**src/rtl/ex_forward.sv**
```systemverilog
// EX-stage operand forwarding and load-use hazard detection.
// Tracks the instructions in the EX and MEM slots and steers Rn/Rm from the regfile, ALU or memory.
module ex_forward #(
    parameter int unsigned      ALUAW  = 4,
    parameter int unsigned      REGAW  = 4,
    parameter logic [ALUAW-1:0] OP_TST = ALUAW'(8),
    parameter logic [ALUAW-1:0] OP_TEQ = ALUAW'(9),
    parameter logic [ALUAW-1:0] OP_CMP = ALUAW'(10),
    parameter logic [ALUAW-1:0] OP_CMN = ALUAW'(11)
) (
    input  logic             clk,
    input  logic             rst,
    input  logic             in_valid,
    input  logic [ALUAW-1:0] in_alu_opcode,
    input  logic [REGAW-1:0] in_rd,
    input  logic [REGAW-1:0] in_rn,
    input  logic [REGAW-1:0] in_rm,
    input  logic             in_wr_en,
    input  logic             in_is_load,
    input  logic [31:0]      in_rn_val,
    input  logic [31:0]      in_rm_val,
    input  logic [31:0]      alu_result,
    input  logic [31:0]      mem_rdata,
    output logic [31:0]      op_a,
    output logic [31:0]      op_b,
    output logic [1:0]       fwd_a_sel,
    output logic [1:0]       fwd_b_sel,
    output logic             stall
);

    typedef enum logic [1:0] {
        SRC_RF  = 2'd0,
        SRC_EX  = 2'd1,
        SRC_MEM = 2'd2
    } fwd_src_t;

    typedef struct packed {
        logic             valid;
        logic [REGAW-1:0] rd;
        logic             wr;
        logic             is_load;
    } ex_slot_t;

    typedef struct packed {
        logic             valid;
        logic [REGAW-1:0] rd;
        logic             wr;
        logic             is_load;
        logic [31:0]      data;
    } mem_slot_t;

    localparam logic [REGAW-1:0] PC_IDX = REGAW'(15);

    ex_slot_t  ex_q;
    mem_slot_t mem_q;

    logic        flag_only;
    logic        in_wr;
    logic        ex_hit_a;
    logic        ex_hit_b;
    logic        mem_hit_a;
    logic        mem_hit_b;
    logic [31:0] mem_fwd_data;
    fwd_src_t    src_a;
    fwd_src_t    src_b;

    function automatic logic slot_hit(input logic v, input logic w,
                                      input logic [REGAW-1:0] rd,
                                      input logic [REGAW-1:0] idx);
        return v && w && (rd == idx) && (idx != PC_IDX);
    endfunction

    // Compare-style ops only update flags, so they never produce a forwardable result.
    always_comb begin
        flag_only = 1'b0;
        if (in_alu_opcode == OP_TST || in_alu_opcode == OP_TEQ ||
            in_alu_opcode == OP_CMP || in_alu_opcode == OP_CMN)
            flag_only = 1'b1;
        in_wr = in_wr_en && !flag_only;
    end

    always_comb begin
        ex_hit_a     = slot_hit(ex_q.valid, ex_q.wr, ex_q.rd, in_rn);
        ex_hit_b     = slot_hit(ex_q.valid, ex_q.wr, ex_q.rd, in_rm);
        mem_hit_a    = slot_hit(mem_q.valid, mem_q.wr, mem_q.rd, in_rn);
        mem_hit_b    = slot_hit(mem_q.valid, mem_q.wr, mem_q.rd, in_rm);
        mem_fwd_data = mem_q.is_load ? mem_rdata : mem_q.data;
    end

    // A load in EX has no data yet: the operand falls through to MEM/regfile and stall covers it.
    always_comb begin
        src_a = SRC_RF;
        op_a  = in_rn_val;
        if (ex_hit_a && !ex_q.is_load) begin
            src_a = SRC_EX;
            op_a  = alu_result;
        end else if (mem_hit_a) begin
            src_a = SRC_MEM;
            op_a  = mem_fwd_data;
        end

        src_b = SRC_RF;
        op_b  = in_rm_val;
        if (ex_hit_b && !ex_q.is_load) begin
            src_b = SRC_EX;
            op_b  = alu_result;
        end else if (mem_hit_b) begin
            src_b = SRC_MEM;
            op_b  = mem_fwd_data;
        end

        fwd_a_sel = src_a;
        fwd_b_sel = src_b;
    end

    always_comb begin
        stall = in_valid && ex_q.is_load && (ex_hit_a || ex_hit_b);
    end

    // A stalled edge inserts a bubble into EX, so the hazard cannot repeat on the re-presented op.
    always_ff @(posedge clk) begin
        if (rst) begin
            ex_q.valid    <= 1'b0;
            ex_q.wr       <= 1'b0;
            ex_q.is_load  <= 1'b0;
            mem_q.valid   <= 1'b0;
            mem_q.wr      <= 1'b0;
            mem_q.is_load <= 1'b0;
            mem_q.data    <= '0;
        end else begin
            mem_q.valid   <= ex_q.valid;
            mem_q.rd      <= ex_q.rd;
            mem_q.wr      <= ex_q.wr;
            mem_q.is_load <= ex_q.is_load;
            mem_q.data    <= alu_result;
            if (stall) begin
                ex_q.valid <= 1'b0;
            end else begin
                ex_q.valid   <= in_valid;
                ex_q.rd      <= in_rd;
                ex_q.wr      <= in_wr;
                ex_q.is_load <= in_is_load;
            end
        end
    end

endmodule

```
**config.mk**
```make
export PLATFORM = asap7
export DESIGN_NAME = ex_forward
export DESIGN_NICKNAME = d
export VERILOG_FILES = /design/src/rtl/ex_forward.sv
export SDC_FILE = /design/constraint.sdc
export NUM_CORES = 1
export LEC_CHECK = 0
export BUFFER_PORTS_ARGS = -buffer_cell BUFx2_ASAP7_75t_R
export CAP_MARGIN = 20
export CORE_MARGIN = 1.2
export CORE_UTILIZATION = 40
export CORNER = BC
export CTS_BUF_LIST = BUFx4_ASAP7_75t_R BUFx8_ASAP7_75t_R
export DETAILED_ROUTE_END_ITERATION = 8
export PLACE_DENSITY_LB_ADDON = 0.1
export SLEW_MARGIN = 25
export SYNTH_ARGS = -nofsm -noshare
export SYNTH_HDL_FRONTEND = slang
export SYNTH_SLANG_ARGS = --single-unit
```
**constraint.sdc**
```tcl
# times in ps, capacitances in fF
create_clock -name clk -period 480 [get_ports clk]
set_clock_uncertainty 10 [all_clocks]
set_input_delay 96 -clock clk [delete_from_list [all_inputs] [get_ports clk]]
set_output_delay 96 -clock clk [all_outputs]
set_load 2 [all_outputs]
```
Word level (Yosys, flattened, before mapping)
Index checks and enable logic that the tools add are counted.
{"block": "totals", "ff_bits": 46, "latchBits": 0, "mem_bits_rw": 0, "romBits": 0, "output_inout_bits": 69, "mem_count": 0}
{"block": "op_classes", "addsub": 0, "multipliers": 0, "div": 0, "order_cmp": 0, "eq_ne": 10, "shift": 0, "mux": 10, "bitwise": 2, "reduce_logical": 23}
{"cell": "2-to-1 mux 32 bit", "count": 5}
{"cell": "equality test 4 bit", "count": 4}
{"cell": "equality test 4 bit (second input constant)", "count": 4}
{"cell": "logical AND 1 bit", "count": 15}
{"cell": "2-to-1 mux 2 bit", "count": 4}
{"cell": "!= test 4 bit (second input constant)", "count": 2}
{"cell": "logical OR 1 bit", "count": 4}
{"cell": "zero test 1 bit", "count": 2}
{"cell": "NOT 1 bit", "count": 2}
{"cell": "AND reduction 2 bit", "count": 1}
{"cell": "OR reduction 2 bit", "count": 1}
{"cell": "2-to-1 mux 1 bit", "count": 1}

Depth between registers and ports, before layout
Gate-level depths: netlist of run 1.
{"block": "logic_depth", "depth_word": 7, "mapped_depth": 9, "mapped_depth_nobuf": 6}

Worst setup path after synthesis of run 1
Ideal clock, no wire load.
{"block": "synth_timing", "path_kind": "input-to-output", "startpoint": "in in_rn[2]", "endpoint": "out op_a[0]", "t_arrival_ps": 266.3, "t_required_ps": 374.0, "path_slack_ps": 107.7, "stages": 9, "n_path_buf": 3, "cell_sequence": "BUFx2 > XNOR2x2 > OR4x1 > OR3x1 > BUFx3 > INVx3 > BUFx3 > AND2x2 > AO31x2"}
{"block": "synth_via", "elab_chain_cells": 5, "word_cells_on_any_way": 10, "classes_between": "eq/ne: 3; mux: 2; reduce/logical: 5"}
{"element": "from (decl)", "line": "16", "text": "input logic [REGAW-1:0] in_rn,"}
{"element": "equality test 4 bit", "line": "70", "text": "return v && w && (rd == idx) && (idx != PC_IDX);"}
{"element": "logical AND 1 bit (2 in a row)", "line": "70"}
{"element": "2-to-1 mux 32 bit or logical AND 1 bit (tied branches)", "line": "97, 94"}
{"element": "2-to-1 mux 32 bit (*)", "line": "94", "text": "if (ex_hit_a && !ex_q.is_load) begin"}
{"element": "to (decl)", "line": "24", "text": "output logic [31:0] op_a,"}
Every way passes the cells marked *; elsewhere a longest branch is shown, timed or not.

Worst setup path after layout of run 1
{"block": "layout_timing", "startpoint": "in in_rn[3]", "endpoint": "out fwd_a_sel[1]"}
{"block": "layout_via", "elab_chain_cells": 5, "word_cells_on_any_way": 10, "classes_between": "eq/ne: 3; mux: 2; reduce/logical: 5"}
{"element": "equality test 4 bit", "line": "70"}
{"element": "logical AND 1 bit (2 in a row)", "line": "70"}
{"element": "2-to-1 mux 2 bit or logical AND 1 bit (tied branches)", "line": "97, 94"}
{"element": "2-to-1 mux 2 bit (*)", "line": "94"}
{"element": "to (decl)", "line": "26", "text": "output logic [1:0] fwd_a_sel,"}
Marked as above.

==> results of run 1 <==
[layout make-up]
class	count	area share, %
Sequential cell	46	16.02
Clock buffer	7	0.9401
Clock inverter	1	0.06964
Timing Repair Buffer	225	20.32
Inverter	12	0.7312
Multi-Input combinational cell	426	58.65
Tap cell	94	3.273
[sequential cells by signal, summed over array words and instances (netlist names)]
name   flops
mem_q     39
ex_q       7
[power by group]
part           total [mW]  internal, mW  switching [mW]
Clock              0.0888        0.0400          0.0488
Sequential          0.157         0.151         0.00667
Combinational       0.140        0.0859          0.0539
[path summary, 6_finish.rpt]
| kind | startpoint | end | slack (ps) | cells after the start |
|---|---|---|---|---|
| max | in_rn[3] | fwd_a_sel[1] | 63 | 7 |
| min | ex_q[6] | mem_q[38] | 28 | 1 |
| max reg2reg | ex_q[3] | ex_q[2] | 260 | 5 |
| min reg2reg | ex_q[6] | mem_q[38] | 28 | 1 |
[cells in the mapped netlist]
cell	number	area, um2
INVx4	1	0.08748
INVx3	1	0.07290
BUFx6f	5	0.7290
AO21x1	5	0.4374
OAI22x1	1	0.1458
INVx1	10	0.4374
OR5x1	2	0.2333
NOR2x1	5	0.4374
AO222x2	1	0.1750
NAND2x1	106	9.273
XOR2x2	4	0.6415
BUFx3	4	0.3499
OA31x2	1	0.2187
NAND3x1	1	0.1604
AO31x2	66	15.40
AND3x1	3	0.2624
AND4x1	5	0.5103
OR2x2	66	5.774
AOI21x1	2	0.2333
BUFx2	32	2.333
OA21x2	39	3.980
OR3x1	6	0.5249
XNOR2x2	11	1.764
BUFx4f	1	0.1166
DFFHQNx1	46	13.41
OR4x1	2	0.2041
AND2x2	100	8.748
[metal layers]
layer	track usage (%)	vias up	routed length, um
M7	0	-	0
M6	0	0	0
M5	4.513	0	140
M4	3.817	119	203
M3	17.07	326	757
M2	17.82	2720	634
M1	-	2119	-
[logic make-up (layout without fill, tap and decap cells)]
logic type      after synthesis  in the layout  share of synthesized area (%)
simple gates                296            296                          39.20
compound gates              115            115                          30.88
buf+inv                      54            245                          6.190
flops                        46             46                          20.12
xor+xnor                     15             15                          3.609
[stage by stage]
stage	power, mW	hold WS, ps
after floorplan	0.2525	28.07
after global placement	0.3005	29.85
after detailed placement	0.3016	30.03
after CTS	0.3883	29.08
after global routing	0.3989	31.72
final	0.3859	28.12
==> impl_metrics.toml, run 1 <==
[run_status]
status = "complete, no violations"

[cts]
holdBufCountCts = 0
root_buffer = "BUFx4"
clkLatencyLatePin_ps = 45
cts_sinks = 46
ctsResizeCount = 0
cts_buffers = 5
path_clk_slew_ps = 21
htreeDepth = 2
postCtsSetupBuffers = 0
clock_path_buffers = 2
cts_tree = "built"

[setup_path]
critPathRequiredTime_ps = 374
cpMaxStageDelayCell = "BUFx3"
cp-start-kind = "input pin"
crit_path_cell_trace = "BUFx2 -> XNOR2x2 -> OR4x1 -> OR3x1 -> BUFx3 -> AND2x2 -> BUFx2"
cp-end-kind = "output pin"
crit_fanout = 33
critPathTopFamily = "simple AND/OR/NAND/NOR gates"
cpMostUsedCell = "BUFx2"
path_class = "in2out"
critPathArrivalTime_ps = 311
cpPeakStageDelay_ps = 44
path_buf_inv = 3

[sta]
timing.final.crit_share_pct = 86.87
worstMarginPinSlew_ps = 123.1
slew_violations = 0
fmax_mhz = 2398
setup_tns_ps = 0
layout_setup_ws_ps = 63.04
hold_violations = 0
rsz0062_at_grt = "no"
slew_headroom_pct = 61.53
setup_viol = 0
period_needed_ps = 417.0

[global_routing]
grt_pass1_wl_mm = 2.586
grt_use_total_pct = 8.818
grt-ovfl-total = 0
grt_max_degree = 57
grt_pass1_vias = 5277

[power]
vdd_ir_drop_max_uv = 1850
power.leakage_nw = 56.37
p_per_area_nw_per_um2 = 4607

[detailed_routing]
drc = 0
drt_iter0_drc = 75
firstDrtPassIters = 3
drtAntennaViolNets = 0
route.final.wire_length_mm = 1.736
vias = 5284
wire_per_inst_um = 2.141
routed_via_density = 6.515

[placed_design]
gp_congestion = 0.5715
port_buffers = 215
dp.cells = 801
post-dp-hpwl_mm = 1.310
place_area_um2 = 82.26
dp_slack_ps = 64.31

[final_layout]
fin_util_pct = 51.35
most-common-layout-cells = "BUFx2 (215), NAND2x1 (106), AND2x2 (100)"
drive_gt1_share_pct = 73.08
final_common_cell = "BUFx2"
area_delta_synth_final_pct = 25.63
finalInstanceArea_um2 = 83.75
ff_latch_area_um2 = 13.41
multi_input_area_um2 = 49.12
num_antenna_cells = 0
fillCellCount = 848
finalNonFillerCells = 811
fin_nets = 865

[synth]
synth_nets = 675
synthCells = 526
synth_seq_cells = 46
avgSynthCellArea_um2 = 0.1267
ys_seq_area_share_pct = 20.12
synth_cell_types = 27
syn_area_um2 = 66.66
yosysWarnings = 1

[die]
dieArea_um2 = 234.4
core_um2 = 163.1
ioPinCount = 218
die_y_um = 15.31
die_w_um = 15.31
start_util_pct = 40.87
num_rows = 47

[worst_hold_path]
hp-class = "reg2reg"

[job]
cap_violations = 0
Note: power is estimated with default switching activity, not from simulation.
==> run 2: changes to the inputs <==
==> constraint.sdc (replaced) <==
# times in ps, capacitances in fF
create_clock -name clk -period 435 [get_ports clk]
set_clock_uncertainty 10 [all_clocks]
set_input_delay 87 -clock clk [delete_from_list [all_inputs] [get_ports clk]]
set_output_delay 87 -clock clk [all_outputs]
set_load 2 [all_outputs]
==> run 2 against run 1 <==
Global-route usage down 0.12 points. Final cell count down 0.25%. Sequential share of layout area rose by 0.12 points. Largest power group unchanged. Count of clock-buffer cells in the layout down 2. Critical path depth is the same. Non-clock buffer count down 2. Sequential power grew 10%. Worst setup slack worse by 24 ps. Routed wire length grew 0.23%. First-iteration DRC count shrank 24%. Worst hold slack gained 0.34 ps. Register-to-register slack got worse by 47 ps.
==> impl_metrics.toml, run 2 (synthesis results as in run 1) <==
[placed_design]
gp_congestion = 0.5659
port_buffers = 215
post-dp-hpwl_mm = 1.320
dp_slack_ps = 37.01

[cts]
clock_path_buffers = 2
postCtsSetupBuffers = 0
cts_tree = "built"
holdBufCountCts = 0
root_buffer = "BUFx4"
clkLatencyLatePin_ps = 46
ctsResizeCount = 0
cts_buffers = 5
cts_sinks = 46
htreeDepth = 2
path_clk_slew_ps = 23

[die]
die_w_um = 15.31
core_um2 = 163.1
die_y_um = 15.31
start_util_pct = 40.87
num_rows = 47
dieArea_um2 = 234.4
ioPinCount = 218

[global_routing]
grt_pass1_vias = 5159
grt_use_total_pct = 8.701
grt_pass1_wl_mm = 2.561
grt_max_degree = 39
grt-ovfl-total = 0

[setup_path]
crit_fanout = 33
cpPeakStageDelay_ps = 49
cp-end-kind = "output pin"
critPathArrivalTime_ps = 299
crit_path_cell_trace = "BUFx2 -> AO222x2 -> OR4x1 -> OR3x1 -> BUFx3 -> AND2x2 -> BUFx2"
path_class = "in2out"
critPathRequiredTime_ps = 338
cpMostUsedCell = "BUFx2"
cp-start-kind = "input pin"
cpMaxStageDelayCell = "BUFx3"

[final_layout]
top_register = "mem_q"
num_antenna_cells = 0
most-common-layout-cells = "BUFx2 (215), NAND2x1 (106), AND2x2 (100)"
top_regs = "mem_q: 39 flops, ex_q: 7 flops"
fin_nets = 863
fillCellCount = 881
fin_util_pct = 50.97
ff_latch_area_um2 = 13.41
final_common_cell = "BUFx2"
drive_gt1_share_pct = 73.01
area_delta_synth_final_pct = 24.72
multi_input_area_um2 = 49.12
largest_register_ffs = 39

[detailed_routing]
firstDrtPassIters = 2
vias = 5211
wire_per_inst_um = 2.151
drtAntennaViolNets = 0
drt_iter0_drc = 57
routed_via_density = 6.441
route.final.wire_length_mm = 1.740
drc = 0

[sta]
timing.final.crit_share_pct = 91.05
period_needed_ps = 396.1
fmax_mhz = 2525
setup_tns_ps = 0
whs_ps = 28.46
worstMarginPinSlew_ps = 124.7
layout_setup_ws_ps = 38.94
slew_violations = 0
rsz0062_at_grt = "no"
slew_headroom_pct = 61.03
setup_viol = 0
hold_violations = 0

[power]
power_uw = 417.5
power.leakage_nw = 55.75
power_frac_seq_pct = 41.5
switchingPower_uw = 125.9
vdd_ir_drop_max_uv = 1750
p_per_area_nw_per_um2 = 5022
swShare_pct = 30.17
power_frac_comb_pct = 36.5
p_int_uw = 291.5
power_frac_clock_pct = 22.0

[worst_hold_path]
hp-class = "reg2reg"

[run_status]
status = "complete, no violations"

[job]
cap_violations = 0
run 2: metrics by stage:
| stage | instances | instance area, um2 |
|---|---|---|
| after floorplan | 526 | 66.66 |
| after global placement | 801 | 82.38 |
| after detailed placement | 801 | 82.38 |
| after CTS | 809 | 83.14 |
| after global routing | 809 | 83.14 |
| final | 809 | 83.14 |
run 2: final timing paths:
kind / start / endpoint / slack [ps] / cells after the start
worst min register to register: ex_q[6] / mem_q[38] / 28 / 1
worst max register to register: ex_q[5] / ex_q[2] / 213 / 5
worst max-delay path: in_rm[1] / fwd_b_sel[1] / 39 / 7
worst min-delay path: ex_q[6] / mem_q[38] / 28 / 1
run 2: final cells by class:
cell class / count / area share, %
Inverter: 12 / 0.7366
Sequential cell: 46 / 16.13
Tap cell: 94 / 3.297
Timing Repair Buffer: 223 / 19.84
Clock buffer: 5 / 0.6138
Clock inverter: 3 / 0.2981
Multi-Input combinational cell: 426 / 59.08
run 2: power by group through the flow:
stage / Combinational (mW) / Sequential (mW) / Clock (mW)
global placement: 0.153 / 0.179 / 0
finish: 0.153 / 0.173 / 0.0918
detailed placement: 0.153 / 0.179 / 0
floorplan: 0.101 / 0.178 / 0
CTS: 0.154 / 0.173 / 0.0935
global route: 0.159 / 0.174 / 0.0971
run 2: critical path, delay by kind of cell:
kind            cells  cell delay [ps]
simple gates        3               95
buf+inv             3               81
compound gates      1               32
run 2: layer usage:
layer / routed length [um] / up-vias / GRT usage, %
M7: 0 / - / 0
M6: 0 / 0 / 0
M5: 147 / 0 / 4.424
M4: 204 / 125 / 3.919
M3: 739 / 329 / 16.28
M2: 649 / 2642 / 18.15
M1: - / 2115 / -
==> run 3: changes to the inputs <==
--- a/config.mk
+++ b/config.mk
@@ -7,6 +7,7 @@
 export LEC_CHECK = 0
 export BUFFER_PORTS_ARGS = -buffer_cell BUFx2_ASAP7_75t_R
 export CAP_MARGIN = 20
+export CORE_ASPECT_RATIO = 0.7
 export CORE_MARGIN = 1.2
 export CORE_UTILIZATION = 40
 export CORNER = BC
==> run 3 against run 2 <==
Die area up 0.42%. Final area down 0.35%. Critical path depth up 1.
==> impl_metrics.toml, run 3 (synthesis results as in run 1) <==
[global_routing]
grt_use_total_pct = 8.954
grt_max_degree = 46
grt_pass1_wl_mm = 2.717
grt-ovfl-total = 0
grt_pass1_vias = 5245

[placed_design]
gp_congestion = 0.5544
post-dp-hpwl_mm = 1.339
port_buffers = 215
dp.cells = 785
place_area_um2 = 82.09

[cts]
cts_tree = "built"
clkLatencyLatePin_ps = 44
ctsResizeCount = 0
path_clk_slew_ps = 22
cts_buffers = 5
holdBufCountCts = 0
htreeDepth = 2
postCtsSetupBuffers = 0
clock_path_buffers = 2
root_buffer = "BUFx4"
cts_sinks = 46

[die]
start_util_pct = 41.28
die_w_um = 17.83
num_rows = 39
core_um2 = 161.5
die_y_um = 13.20
dieArea_um2 = 235.3
ioPinCount = 218

[job]
cap_violations = 0

[final_layout]
ff_latch_area_um2 = 13.41
final_common_cell = "BUFx2"
largest_register_ffs = 39
fillCellCount = 889
finalInstanceArea_um2 = 82.84
num_antenna_cells = 0
finalNonFillerCells = 793
top_register = "mem_q"
multi_input_area_um2 = 49.12
fin_nets = 863
top_regs = "mem_q: 39 flops, ex_q: 7 flops"
area_delta_synth_final_pct = 24.28
drive_gt1_share_pct = 73.01
most-common-layout-cells = "BUFx2 (215), NAND2x1 (106), AND2x2 (100)"

[setup_path]
path_class = "in2out"
crit_fanout = 33
cp-end-kind = "output pin"
cp-start-kind = "input pin"
critPathArrivalTime_ps = 290
critPathRequiredTime_ps = 338

[run_status]
status = "complete, no violations"

[sta]
slew_violations = 0
timing.final.crit_share_pct = 89.01
fmax_mhz = 2583
setup_viol = 0
slew_headroom_pct = 67.66
period_needed_ps = 387.2
worstMarginPinSlew_ps = 103.5
setup_tns_ps = 0
hold_violations = 0
rsz0062_at_grt = "no"

[power]
power_frac_comb_pct = 36.6
power_uw = 418.9
p_per_area_nw_per_um2 = 5056
power.leakage_nw = 56.11
p_int_uw = 291.5
swShare_pct = 30.40
power_frac_seq_pct = 41.3
switchingPower_uw = 127.3
power_frac_clock_pct = 22.1
vdd_ir_drop_max_uv = 1867

[detailed_routing]
drt_iter0_drc = 44
route.final.wire_length_mm = 1.787
drtAntennaViolNets = 0
vias = 5283
routed_via_density = 6.662
drc = 0
firstDrtPassIters = 2
wire_per_inst_um = 2.253

[worst_hold_path]
hp-class = "reg2reg"
## run 3: changes by cell type in the layout (fill, tap and decap cells not counted)
cell / previous run / this run
BUFx3: 6 / 3
BUFx6f: 2 / 5
INVx2: 2 / 1
INVx3: 1 / 2
INVx4: 2 / 3
INVx5: 1 / 0
## run 3: worst max-delay path, cell delays in order
cell,delay (ps)
BUFx2,17
AO222x2,32
OR4x1,31
OR3x1,32
INVx4,27
AND2x2,23
AO31x2,18
BUFx2,15
## run 3: per-stage QoR
stage          setup WS [ps]  hold slack, ps  utilization, %
6_report               47.79           29.90           51.30
5_1_grt                38.87           32.26           51.30
4_1_cts                48.44           30.30           51.30
3_5_place_dp           48.71           29.85           50.83
3_3_place_gp           51.06           29.48           50.83
2_1_floorplan          80.74           28.07               -
## run 3: layout make-up
cell class | count | area share (%)
clock inverters | 3 | 0.2992
clock buffers | 5 | 0.6160
inverters | 12 | 0.7392
repair buffers | 223 | 20.12
multi-input cells | 426 | 59.29
flip-flops and latches | 46 | 16.19
well taps | 78 | 2.746
## run 3: power groups by stage
stage | Combinational [mW] | Sequential, mW | Clock [mW]
5_1_grt | 0.159 | 0.174 | 0.0993
4_1_cts | 0.154 | 0.173 | 0.0944
3_3_place_gp | 0.153 | 0.179 | 0
2_1_floorplan | 0.101 | 0.178 | 0
3_5_place_dp | 0.154 | 0.179 | 0
6_report | 0.153 | 0.173 | 0.0924
## run 3: path summary, 6_finish.rpt
| path | start | end | slack (ps) | cells past startpoint |
|---|---|---|---|---|
| min | ex_q[6] | mem_q[38] | 30 | 1 |
| max reg2reg | ex_q[3] | ex_q[5] | 217 | 5 |
| min reg2reg | ex_q[6] | mem_q[38] | 30 | 1 |
| max | in_rm[1] | op_b[11] | 48 | 8 |
## run 3: layer usage
layer	routed length (um)	up-vias	track usage, %
M5	108	0	3.415
M4	208	110	4.374
M3	689	358	14.67
M2	781	2700	21.86
M7	0	-	0
M6	0	0	0
M1	-	2115	-
